--- config.mk ---
export PLATFORM = ihp-sg13g2
export DESIGN_NAME = sys_bus_arbiter
export DESIGN_NICKNAME = d
export VERILOG_FILES = /design/src/rtl/sys_bus_arbiter.sv
export SDC_FILE = /design/constraint.sdc
export NUM_CORES = 1
export LEC_CHECK = 0
export ABC_AREA = 1
export BUFFER_PORTS_ARGS = -buffer_cell sg13g2_buf_4
export CAP_MARGIN = 20
export CORE_MARGIN = 20
export CORE_UTILIZATION = 25
export CTS_BUF_LIST = sg13g2_buf_4
export CTS_CLUSTER_SIZE = 6
export DETAILED_ROUTE_END_ITERATION = 10
export HOLD_SLACK_MARGIN = 0.12
export SYNTH_ARGS = -nofsm -noshare
export SYNTH_HDL_FRONTEND = slang
export SYNTH_SLANG_ARGS = --single-unit
--- constraint.sdc ---
create_clock -name clk -period 1.8 [get_ports clk]
set_input_delay 0.18 -clock clk [delete_from_list [all_inputs] [get_ports clk]]
set_output_delay 0.18 -clock clk [all_outputs]
set_load 0.01 [all_outputs]
--- src/rtl/sys_bus_arbiter.sv ---
// Arbiter between NUM_M pipeline masters and the single shared sys_bus port.
// One transaction at a time: IDLE picks a winner, ACCESS holds the owner's
// request on the bus for LAT cycles, RESP pulses the owner's m_rvalid.
module sys_bus_arbiter #(
  parameter int unsigned NUM_M  = 2,
  parameter int unsigned ADDR_W = 64,
  parameter int unsigned DATA_W = 64,
  parameter int unsigned MODE   = 0,
  parameter int unsigned LAT    = 1
) (
  input  logic                      clk,
  input  logic                      rst,
  input  logic [NUM_M-1:0]          m_req,
  input  logic [3*NUM_M-1:0]        m_rd_ctrl,
  input  logic [3*NUM_M-1:0]        m_wr_ctrl,
  input  logic [ADDR_W*NUM_M-1:0]   m_addr,
  input  logic [DATA_W*NUM_M-1:0]   m_din,
  output logic [NUM_M-1:0]          m_gnt,
  output logic [NUM_M-1:0]          m_rvalid,
  output logic [DATA_W-1:0]         m_rdata,
  output logic [2:0]                bus_rd_ctrl,
  output logic [2:0]                bus_wr_ctrl,
  output logic [ADDR_W-1:0]         bus_addr,
  output logic [DATA_W-1:0]         bus_din,
  input  logic [DATA_W-1:0]         bus_dout
);

  localparam int unsigned IdxW = $clog2(NUM_M);

  typedef enum logic [1:0] {StIdle, StAccess, StResp} state_e;

  state_e            state_q, state_d;
  logic [IdxW-1:0]   owner_q;
  logic [IdxW-1:0]   rr_ptr_q;
  logic [IdxW-1:0]   winner;
  logic [3:0]        cnt_q;
  logic [DATA_W-1:0] rdata_q;
  logic              any_req;

  assign any_req = |m_req;
  assign m_rdata = rdata_q;

  // Winner selection: lowest index (fixed) or first index after rr_ptr (round robin).
  always_comb begin
    int unsigned idx;
    idx    = 0;
    winner = '0;
    if (MODE == 0) begin
      // Scan downward so the lowest requesting index is assigned last.
      for (int i = int'(NUM_M) - 1; i >= 0; i--) begin
        if (m_req[i]) winner = IdxW'(i);
      end
    end else begin
      // Scan offsets downward so the smallest offset from rr_ptr+1 wins.
      for (int unsigned i = NUM_M; i >= 1; i--) begin
        idx = (32'(rr_ptr_q) + i) % NUM_M;
        if (m_req[idx]) winner = IdxW'(idx);
      end
    end
  end

  // State register.
  always_ff @(posedge clk or posedge rst) begin
    if (rst) begin
      state_q <= StIdle;
    end else begin
      state_q <= state_d;
    end
  end

  // Next-state logic.
  always_comb begin
    state_d = state_q;
    case (state_q)
      StIdle:   if (any_req) state_d = StAccess;
      StAccess: if (cnt_q == 4'd0) state_d = StResp;
      StResp:   state_d = StIdle;
      default:  state_d = StIdle;
    endcase
  end

  // Owner, latency counter, round-robin pointer and response data.
  always_ff @(posedge clk or posedge rst) begin
    if (rst) begin
      owner_q  <= '0;
      rr_ptr_q <= IdxW'(NUM_M - 1);
      cnt_q    <= 4'd0;
      rdata_q  <= '0;
    end else begin
      case (state_q)
        StIdle: begin
          if (any_req) begin
            owner_q  <= winner;
            rr_ptr_q <= winner;
            cnt_q    <= 4'(LAT - 1);
          end
        end
        StAccess: begin
          if (cnt_q == 4'd0) begin
            rdata_q <= bus_dout;
          end else begin
            cnt_q <= cnt_q - 4'd1;
          end
        end
        default: ;
      endcase
    end
  end

  // Outputs: bus mirrors the owner only in ACCESS; everything else idles at zero.
  always_comb begin
    m_gnt       = '0;
    m_rvalid    = '0;
    bus_rd_ctrl = 3'd0;
    bus_wr_ctrl = 3'd0;
    bus_addr    = '0;
    bus_din     = '0;
    case (state_q)
      StAccess: begin
        m_gnt[owner_q] = 1'b1;
        for (int unsigned i = 0; i < NUM_M; i++) begin
          if (owner_q == IdxW'(i)) begin
            bus_rd_ctrl = m_rd_ctrl[3*i +: 3];
            bus_wr_ctrl = m_wr_ctrl[3*i +: 3];
            bus_addr    = m_addr[ADDR_W*i +: ADDR_W];
            bus_din     = m_din[DATA_W*i +: DATA_W];
          end
        end
      end
      StResp:  m_rvalid[owner_q] = 1'b1;
      default: ;
    endcase
  end

endmodule
==> results of run 1 <==
-- worst min path at each step --
stage,from,end,slack [ns],cells after the start
5_1_grt,m_req[1],owner_q,0.23,3
3_5_place_dp,m_rdata[11],m_rdata[11],0.29,2
3_3_place_gp,m_rdata[9],m_rdata[9],0.28,2
4_1_cts,m_req[1],owner_q,0.23,3
6_report,m_req[1],owner_q,0.25,3
2_1_floorplan,m_req[0],owner_q,0.26,1
-- report_power, final --
| group | switching, mW | total (mW) | internal, mW |
|---|---|---|---|
| Combinational | 3.17 | 6.34 | 3.17 |
| Sequential | 0.299 | 3.50 | 3.20 |
| Clock | 0.366 | 0.725 | 0.358 |
| Total | 3.84 | 10.6 | 6.72 |
-- flip-flops by register name (all words and copies together) (netlist names) --
signal and flops:
m_rdata 64, cnt_q 4, state_q 2, owner_q 1
-- layer usage --
layer	vias to the layer above	part of all wire (%)
Metal1	3621	-
Metal3	160	51
Metal4	14	2.7
Metal5	-	0.45
Metal2	3161	45
-- repair_timing --
item                                    in CTS  in global routing
hold buffers                                65                  0
hold endpoints to repair                    65                  0
endpoints found under the setup margin       0                 24
resized for setup                            0                  5
setup buffers                                0                  0
-- per-stage QoR --
step	util (%)	setup slack (ns)
floorplan	-	0.174
global placement	49.0	0.465
detailed placement	49.0	0.433
CTS	53.0	0.113
global route	53.0	0.00310
finish	53.0	0.159
-- final cells by class --
| type | instances | area, sq um | area share [%] |
|---|---|---|---|
| Sequential cell | 71 | 3480 | 19.4 |
| Timing Repair Buffer | 685 | 9490 | 53.0 |
| Inverter | 207 | 1140 | 6.36 |
| Multi-Input combinational cell | 427 | 3510 | 19.6 |
| Clock inverter | 9 | 49.0 | 0.273 |
| Clock buffer | 17 | 247 | 1.38 |
-- cell families (layout without fill, tap and decap cells) --
group                     after synthesis  after routing  synth area share (%)
and+or+nand+nor                       224            224                  19.1
DFF                                    71             71                  39.9
buffers and inverters                 251            918                  19.8
AOI/OAI and AO/OA                     202            202                  21.0
xor gates and xnor gates                1              1                 0.166
-- worst max-delay path: stages (launching register included) --
cell and delay [ns]:
dfrbpq_1 0.22, nand2_2 0.11, nor2_1 0.11, buf_8 0.11, buf_1 0.16, buf_1 0.18, nand2_1 0.08, o21ai_1 0.06
buf_4 0.13
-- synth_stat cells --
master    instances
nor2_1            3
buf_8             6
buf_1             7
inv_2             1
nand2_1         206
nor3_1            2
a21oi_1           1
xor2_1            1
inv_1           204
dfrbpq_1         71
inv_4             2
nor2_2            3
buf_4            21
nand2_2           3
buf_2            10
a22oi_1           1
o21ai_1         200
nand4_1           1
nand3_1           6
-- cell usage in the layout (no fill, tap or decap) --
cell type        n
nand2_1        206
nand2_2          3
a22oi_1          1
inv_1          213
buf_8            1
nor3_1           2
nand4_1          1
xor2_1           1
nand3_1          6
nor2_1           3
buf_2            7
o21ai_1        200
buf_4          555
inv_2            1
dfrbpq_1        71
dlygate4sd3_1   65
nor2_2           3
buf_1           74
inv_4            2
a21oi_1          1
==> flow_metrics.env, run 1 <==
export IMPL_layout_cells_non_filler=1416
export IMPL_metal2Wirelength_microns=20600
export IMPL_crit_end="bus_din[36]"
export IMPL_worst_path_max_fanout=8
export IMPL_drv_fanout=1
export IMPL_start_util_pct=25.8
export IMPL_die_w_microns=227
export IMPL_fin_crit_sh_pct=91.2
export IMPL_maxCapViolCount=0
export IMPL_place_gp_congestion=0.739
export IMPL_fmax_mhz=609
export IMPL_power_mw=10.6
export IMPL_setup_tns_ns=0
export IMPL_finClkSkew_ns=0.00514
export IMPL_dr_pass1_iters=4
export IMPL_worstMarginPinSlew_ns=0.277
export IMPL_clockBufferDepth=2
export IMPL_cp_end_kind="primary output"
export IMPL_use_metal2_pct=25.1
export IMPL_routed_via_count=6956
export IMPL_grt_start_max_net_pins=17
export IMPL_critical_path_required_ns=1.62
export IMPL_grt_busiest_layer="Metal2"
export IMPL_cts_clk_slew_worst_paths_ns=0.04
export IMPL_relSlewSlack_pct=89.0
export IMPL_grt_use_metal3_pct=20.1
export IMPL_syn_to_final_growth_pct=106
export IMPL_worstReg2RegStart="cnt_q[0]"
export IMPL_hold_path_class="input port to register"
export IMPL_cts_tree="built"
export IMPL_yosys_top_cells_area="dfrbpq_1 (40%), o21ai_1 (21%), nand2_1 (17%)"
export IMPL_hold_slack_ns=0.247
export IMPL_dp_cells=1325
export IMPL_antennaDiodeCount=0
export IMPL_startpoint="state_q[0]"
export IMPL_initialDrtViolationCount=449
export IMPL_fin_area_sq_um=17900
export IMPL_port_buffers=537
export IMPL_reg2reg_depth=9
export IMPL_r2r_slack_ns=0.53
export IMPL_syn_inst=749
export IMPL_placed_area_sq_um=16600
export IMPL_startpoint_type="register"
export IMPL_p_per_area_nw_per_um2=589
export IMPL_dr_wl_metal3_microns=23400
export IMPL_io_pins=538
export IMPL_routed_wl_microns=45500
export IMPL_clockRootBuffer="buf_4"
export IMPL_slew_viol_final=0
export IMPL_clock_sinks=71
export IMPL_ir_worst_vdd_mv=9.21
export IMPL_final_nets=1745
export IMPL_rsz0062_at_grt="false"
export IMPL_seq_area_frac_synth_pct=39.9
export IMPL_rows=48
export IMPL_first_global_vias=7030
export IMPL_crit_reg2reg_capture="m_rdata[55]"
export IMPL_use_metal4_pct=0.145
export IMPL_routedWlPerCell_microns=32.1
export IMPL_yosysTopAreaCellShare_pct=39.9
export IMPL_dieArea_sq_um=51400
export IMPL_vias_per_cell=4.91
export IMPL_clk_latency_ns=0.29
export IMPL_hpwl_microns=40100
export IMPL_wl_metal4_microns=1220
export IMPL_path_class="register to primary output"
export IMPL_track_usage_pct=11.3
export IMPL_finalHoldViolations=0
export IMPL_antenna_found_initial=0
export IMPL_ys_warnings_count=1
export IMPL_min_period_ns=1.64
export IMPL_grt_pass1_wl_microns=61800
export IMPL_nFillCells=1945
export IMPL_critPathArrivalTime_ns=1.46
export IMPL_p_leak_nw=1180
export IMPL_syn_num_nets=1085
export IMPL_avgSynthCellArea_sq_um=11.6
export IMPL_synth_area_sq_um=8720
export IMPL_core_sq_um=33800
export IMPL_grt_overflow=0
export IMPL_ys_ff_latch=71
export IMPL_well_tap_count=0
export IMPL_yosys_area_top_type="dfrbpq_1"
export IMPL_drcViolationCount=0
export IMPL_htreeDepth=4
export IMPL_die_h_microns=227
export IMPL_violations="max-fanout violations"
export IMPL_antenna_left=0
export IMPL_drive_above_1_share_pct=40.4
export IMPL_numCtsBuffers=17
export IMPL_status="complete, but fails checks"
export IMPL_ys_types=19
export IMPL_setup_viol=0
Note: power is estimated with default switching activity, not from simulation.
==> run 2, diff against run 1 <==
--- a/config.mk
+++ b/config.mk
@@ -6,14 +6,15 @@
 export NUM_CORES = 1
 export LEC_CHECK = 0
 export ABC_AREA = 1
-export BUFFER_PORTS_ARGS = -buffer_cell sg13g2_buf_4
 export CAP_MARGIN = 20
 export CORE_MARGIN = 20
 export CORE_UTILIZATION = 25
 export CTS_BUF_LIST = sg13g2_buf_4
 export CTS_CLUSTER_SIZE = 6
 export DETAILED_ROUTE_END_ITERATION = 10
+export DONT_BUFFER_PORTS = 1
 export HOLD_SLACK_MARGIN = 0.12
+export MAX_ROUTING_LAYER = Metal4
 export SYNTH_ARGS = -nofsm -noshare
 export SYNTH_HDL_FRONTEND = slang
 export SYNTH_SLANG_ARGS = --single-unit
==> run 2 against run 1 <==
  * The run still ends with max-fanout violations unresolved
  * Total power fell by 25%
  * Clock skew rose by 0.0022 ns
  * Critical path depth rose by 1
  * Global-route usage rose by 0.31 points
  * Routed wire length fell by 24%
  * Register-to-register slack barely moved
  * Clock power rose by 0.8%
  * Sequential cell count did not move
  * Worst setup slack improved by 0.035 ns
  * Via count fell by 23%
  * Largest cell class is now multi-input combinational cells
==> flow_metrics.env, run 2 (synthesis gave the netlist of run 1 again) <==
export IMPL_fin_crit_sh_pct=89.2
export IMPL_die_h_microns=227
export IMPL_rows=48
export IMPL_path_class="register to primary output"
export IMPL_numCtsBuffers=17
export IMPL_cp_end_kind="primary output"
export IMPL_grt_overflow=0
export IMPL_antenna_left=0
export IMPL_clock_sinks=71
export IMPL_hold_end="owner_q"
export IMPL_hold_path_class="input port to register"
export IMPL_min_period_ns=1.61
export IMPL_final_cell_mix="inv_1 (213), nand2_1 (206), o21ai_1 (200)"
export IMPL_grt_pass1_wl_microns=46400
export IMPL_drcViolationCount=0
export IMPL_syn_to_final_growth_pct=18.4
export IMPL_p_leak_nw=1520
export IMPL_antenna_found_initial=0
export IMPL_worstMarginPinSlew_ns=0.306
export IMPL_worstReg2RegStart="cnt_q[0]"
export IMPL_startpoint_type="register"
export IMPL_largest_register_ff_count=64
export IMPL_clk_latency_ns=0.28
export IMPL_cts_tree="built"
export IMPL_fmax_mhz=623
export IMPL_worst_slack_ns=0.194
export IMPL_port_buffers=0
export IMPL_worst_path_max_fanout=7
export IMPL_p_per_area_nw_per_um2=762
export IMPL_status="complete, but fails checks"
export IMPL_r2r_slack_ns=0.53
export IMPL_setup_tns_ns=0
export IMPL_nFillCells=2241
export IMPL_start_util_pct=25.8
export IMPL_ir_worst_vdd_mv=11.5
export IMPL_hpwl_microns=30000
export IMPL_hold_path_depth=2
export IMPL_critPathArrivalTime_ns=1.43
export IMPL_initialDrtViolationCount=556
export IMPL_routed_wl_microns=34700
export IMPL_finClkSkew_ns=0.00732
export IMPL_reg2reg_depth=8
export IMPL_dr_pass1_iters=4
export IMPL_vias_per_cell=5.94
export IMPL_maxCapViolCount=0
export IMPL_first_global_vias=5061
export IMPL_violations="max-fanout violations"
export IMPL_die_w_microns=227
export IMPL_place_ws_ns=0.344
export IMPL_cts_clk_slew_worst_paths_ns=0.05
export IMPL_well_tap_count=0
export IMPL_rsz0062_at_grt="false"
export IMPL_grt_start_max_net_pins=17
export IMPL_crit_reg2reg_capture="m_rdata[45]"
export IMPL_routed_via_count=5352
export IMPL_drive_above_1_share_pct=5.55
export IMPL_dieArea_sq_um=51400
export IMPL_setup_viol=0
export IMPL_relSlewSlack_pct=87.8
export IMPL_final_common_cell="inv_1"
export IMPL_htreeDepth=4
export IMPL_finalHoldViolations=0
export IMPL_track_usage_pct=11.6
export IMPL_critical_path_required_ns=1.62
export IMPL_antennaDiodeCount=0
export IMPL_routedWlPerCell_microns=38.5
export IMPL_clockBufferDepth=2
export IMPL_slew_viol_final=0
export IMPL_drv_fanout=1
export IMPL_core_sq_um=33800
export IMPL_final_nets=1230
export IMPL_place_gp_congestion=0.950
export IMPL_hold_start="m_req[1]"
export IMPL_io_pins=538
export IMPL_clockRootBuffer="buf_4"
==> run 2: changes by cell type in the layout (fill, tap and decap cells not counted) <==
cell	delta
buf_1	+7
buf_2	+14
buf_4	-537
dlygate4sd3_1	+1
nor2_1	-1
nor2_2	+1
==> run 2: worst max path at each step <==
stage / depth (start not counted) / startpoint / endpoint
after floorplan: 1 / rst / cnt_q[0]
after global routing: 8 / state_q[0] / bus_wr_ctrl[1]
final: 9 / state_q[0] / bus_wr_ctrl[2]
after detailed placement: 8 / state_q[0] / bus_din[57]
after global placement: 8 / state_q[0] / bus_addr[7]
after CTS: 8 / state_q[0] / bus_din[57]
==> run 2: metrics by stage <==
step                      total power, mW  util (%)  instance area (sq um)  hold WS (ns)  cells
final                                7.87      30.6                  10300         0.173    901
after global placement               7.00      26.4                   8940         0.265    809
after detailed placement             7.05      26.4                   8940         0.264    809
after CTS                            7.86      30.5                  10300         0.151    901
after global routing                 8.40      30.6                  10300         0.192    901
after floorplan                      6.08         -                   8720         0.260    749
==> run 2: repair_timing <==
| action | 4_1_cts | 5_1_grt |
|---|---|---|
| hold buffers | 66 | 0 |
| gates resized for setup | 0 | 5 |
| endpoints found under the hold margin | 66 | 0 |
| setup buffers | 0 | 0 |
| endpoints found under the setup margin | 0 | 33 |
==> run 2: critical path, stage by stage, from the launching register on <==
cell and delay (ns):
dfrbpq_1 0.23, nand2_2 0.12, nor2_2 0.09, buf_8 0.10, buf_2 0.10, buf_1 0.13
buf_1 0.14, nand2_1 0.07, o21ai_1 0.06, buf_2 0.12
==> run 2: final cells by class <==
cell class	instances	area [sq um]	area share, %
Timing Repair Buffer	170	1890	18.3
Clock inverter	9	49.0	0.474
Multi-Input combinational cell	427	3520	34.1
Sequential cell	71	3480	33.7
Clock buffer	17	247	2.39
Inverter	207	1140	11.0
==> run 2: where the power goes <==
part | switching, mW | internal [mW]
clock | 0.372 | 0.358
combinational | 2.33 | 1.03
sequential | 0.579 | 3.21
==> run 2: per-layer routing <==
layer | wire length [microns] | part of all wire, % | vias to the layer above | global-route usage [%]
Metal1 | - | - | 2589 | -
Metal3 | 16900 | 49 | 277 | 13.9
Metal4 | 2270 | 6.5 | 0 | 1.16
Metal2 | 15600 | 45 | 2486 | 19.0
Metal5 | 0 | 0 | - | -
==> run 3, diff against run 2 <==
--- a/config.mk
+++ b/config.mk
@@ -7,11 +7,11 @@
 export LEC_CHECK = 0
 export ABC_AREA = 1
 export CAP_MARGIN = 20
-export CORE_MARGIN = 20
-export CORE_UTILIZATION = 25
+export CORE_AREA = 20 20 165 168
 export CTS_BUF_LIST = sg13g2_buf_4
 export CTS_CLUSTER_SIZE = 6
 export DETAILED_ROUTE_END_ITERATION = 10
+export DIE_AREA = 0 0 185 188
 export DONT_BUFFER_PORTS = 1
 export HOLD_SLACK_MARGIN = 0.12
 export MAX_ROUTING_LAYER = Metal4
==> run 3 against run 2 <==
  * The flow still finishes with violations (max-fanout violations)
  * Sequential cell count is the same
  * Register-to-register slack lost 0.09 ns
  * Highest routed layer unchanged
  * Largest cell class unchanged
  * Clock skew shrank 0.0011 ns
  * Hold slack gained 0.032 ns
==> flow_metrics.env, run 3 (synthesis gave the netlist of run 1 again) <==
export IMPL_seqPwrFrac_pct=46.8
export IMPL_startpoint="state_q[1]"
export IMPL_place_gp_congestion=0.969
export IMPL_clk_latency_ns=0.28
export IMPL_first_global_vias=5099
export IMPL_r2r_slack_ns=0.44
export IMPL_switchingPower_mw=3.37
export IMPL_ir_worst_vdd_mv=15.3
export IMPL_combPwrFrac_pct=44.3
export IMPL_largest_register_ff_count=64
export IMPL_die_w_microns=185
export IMPL_cp_cell_sequence="inv_4 > nand2_2 > nor2_2 > inv_4 > buf_4 > buf_2 > buf_4 > buf_1 > buf_2 > buf_4 > o21ai_1"
export IMPL_regArea_sq_um=3480
export IMPL_nFillCells=1181
export IMPL_violations="max-fanout violations"
export IMPL_path_buf_inv=8
export IMPL_well_tap_count=0
export IMPL_startpoint_type="register"
export IMPL_layout_cells_non_filler=890
export IMPL_rows=38
export IMPL_clockBufferDepth=2
export IMPL_critical_path_required_ns=1.62
export IMPL_slew_viol_final=0
export IMPL_place_ws_ns=-0.247
export IMPL_fin_util_pct=50.0
export IMPL_core_sq_um=20800
export IMPL_cts_tree="built"
export IMPL_p_per_area_nw_per_um2=778
export IMPL_worstReg2RegStart="state_q[1]"
export IMPL_routed_via_count=5626
export IMPL_cts_clk_slew_worst_paths_ns=0.04
export IMPL_setup_viol=0
export IMPL_htreeDepth=4
export IMPL_io_pins=538
export IMPL_vias_per_cell=6.32
export IMPL_final_common_cell="inv_1"
export IMPL_antenna_left=0
export IMPL_worst_path_max_fanout=8
export IMPL_final_cell_mix="inv_1 (213), nand2_1 (206), o21ai_1 (200)"
export IMPL_p_leak_nw=722
export IMPL_fin_crit_sh_pct=93.9
export IMPL_p_int_mw=4.69
export IMPL_power_switching_share_pct=41.8
export IMPL_hpwl_microns=30600
export IMPL_hold_path_class="input port to register"
export IMPL_final_nets=1219
export IMPL_cp_end_kind="primary output"
export IMPL_status="complete, but fails checks"
export IMPL_multiInputGateArea_sq_um=3510
export IMPL_drv_fanout=1
export IMPL_crit_family="buffers and inverters"
export IMPL_finalHoldViolations=0
export IMPL_relSlewSlack_pct=85.2
export IMPL_grt_overflow=0
export IMPL_antennaDiodeCount=0
export IMPL_hold_start="m_req[1]"
export IMPL_initialDrtViolationCount=565
export IMPL_min_period_ns=1.69
export IMPL_numCtsBuffers=17
export IMPL_syn_to_final_growth_pct=18.9
export IMPL_clkPwrFrac_pct=9.0
export IMPL_die_h_microns=188
export IMPL_crit_top_cell="buf_4"
export IMPL_routed_wl_microns=35900
export IMPL_worst_slack_ns=0.109
export IMPL_path_class="register to primary output"
export IMPL_clockRootBuffer="buf_4"
export IMPL_routedWlPerCell_microns=40.3
export IMPL_critPathArrivalTime_ns=1.51
export IMPL_start_util_pct=42.0
export IMPL_maxCapViolCount=0
export IMPL_grt_start_max_net_pins=17
export IMPL_dieArea_sq_um=34800
export IMPL_clock_sinks=71
export IMPL_dr_pass1_iters=5
export IMPL_antenna_found_initial=0
export IMPL_port_buffers=0
export IMPL_drcViolationCount=0
export IMPL_worstMarginPinSlew_ns=0.371
export IMPL_track_usage_pct=17.6
export IMPL_grt_pass1_wl_microns=47300
export IMPL_dp_cells=798
export IMPL_cp_slowest_cell="o21ai_1"
export IMPL_finClkSkew_ns=0.00619
export IMPL_max_stage_delay_ns=0.21
export IMPL_fmax_mhz=591
export IMPL_drive_above_1_share_pct=5.84
-- run 3: repair_timing --
item | 4_1_cts | 5_1_grt
setup endpoints to repair | 45 | 33
hold endpoints to repair | 65 | 0
hold buffers | 65 | 0
pin swaps | 3 | 3
gates resized for setup | 17 | 12
setup buffers | 1 | 2
-- run 3: layout make-up --
class                      count  share of cell area (%)
multi-input combinational    427                    33.9
sequential                    71                    33.6
clock inverter                 9                   0.473
timing repair buffer         159                    18.7
inverter                     207                    11.0
clock buffer                  17                    2.38
-- run 3: path summary, 6_finish.rpt --
path	cells after the start	endpoint
max reg2reg	10	m_rdata[29]
max in group asynchronous	3	m_rdata[13]
min reg2reg	2	cnt_q[2]
max	11	bus_din[22]
min	3	cnt_q[2]
min in group asynchronous	1	m_rdata[28]
-- run 3: metal layers --
layer / track usage (%) / wire length, microns / vias to the layer above
Metal2: 31.4 / 17000 / 2691
Metal5: - / 0 / -
Metal1: - / - / 2569
Metal3: 19.5 / 16300 / 366
Metal4: 1.48 / 2620 / 0
-- run 3: power by group through the flow --
| stage | clock [mW] | combinational, mW | sequential [mW] |
|---|---|---|---|
| 2_1_floorplan | 0 | 2.50 | 3.57 |
| 3_3_place_gp | 0 | 3.14 | 3.79 |
| 3_5_place_dp | 0 | 3.24 | 3.78 |
| 4_1_cts | 0.733 | 3.39 | 3.77 |
| 5_1_grt | 0.798 | 3.88 | 3.84 |
| 6_report | 0.724 | 3.57 | 3.77 |
-- run 3: stage by stage --
stage	cell area [sq um]	total power, mW	hold WS, ns	TNS, ns
after floorplan	8720	6.08	0.260	0
after global placement	8880	6.93	0.272	-0.932
after detailed placement	8880	7.03	0.288	-2.14
after CTS	10300	7.90	0.191	0
after global routing	10400	8.52	0.196	-0.00933
final	10400	8.06	0.205	0
-- run 3: worst min-delay path, stage by stage --
cell and delay (ns):
o21ai_1 0.14, nand3_1 0.09, nand2_1 0.05
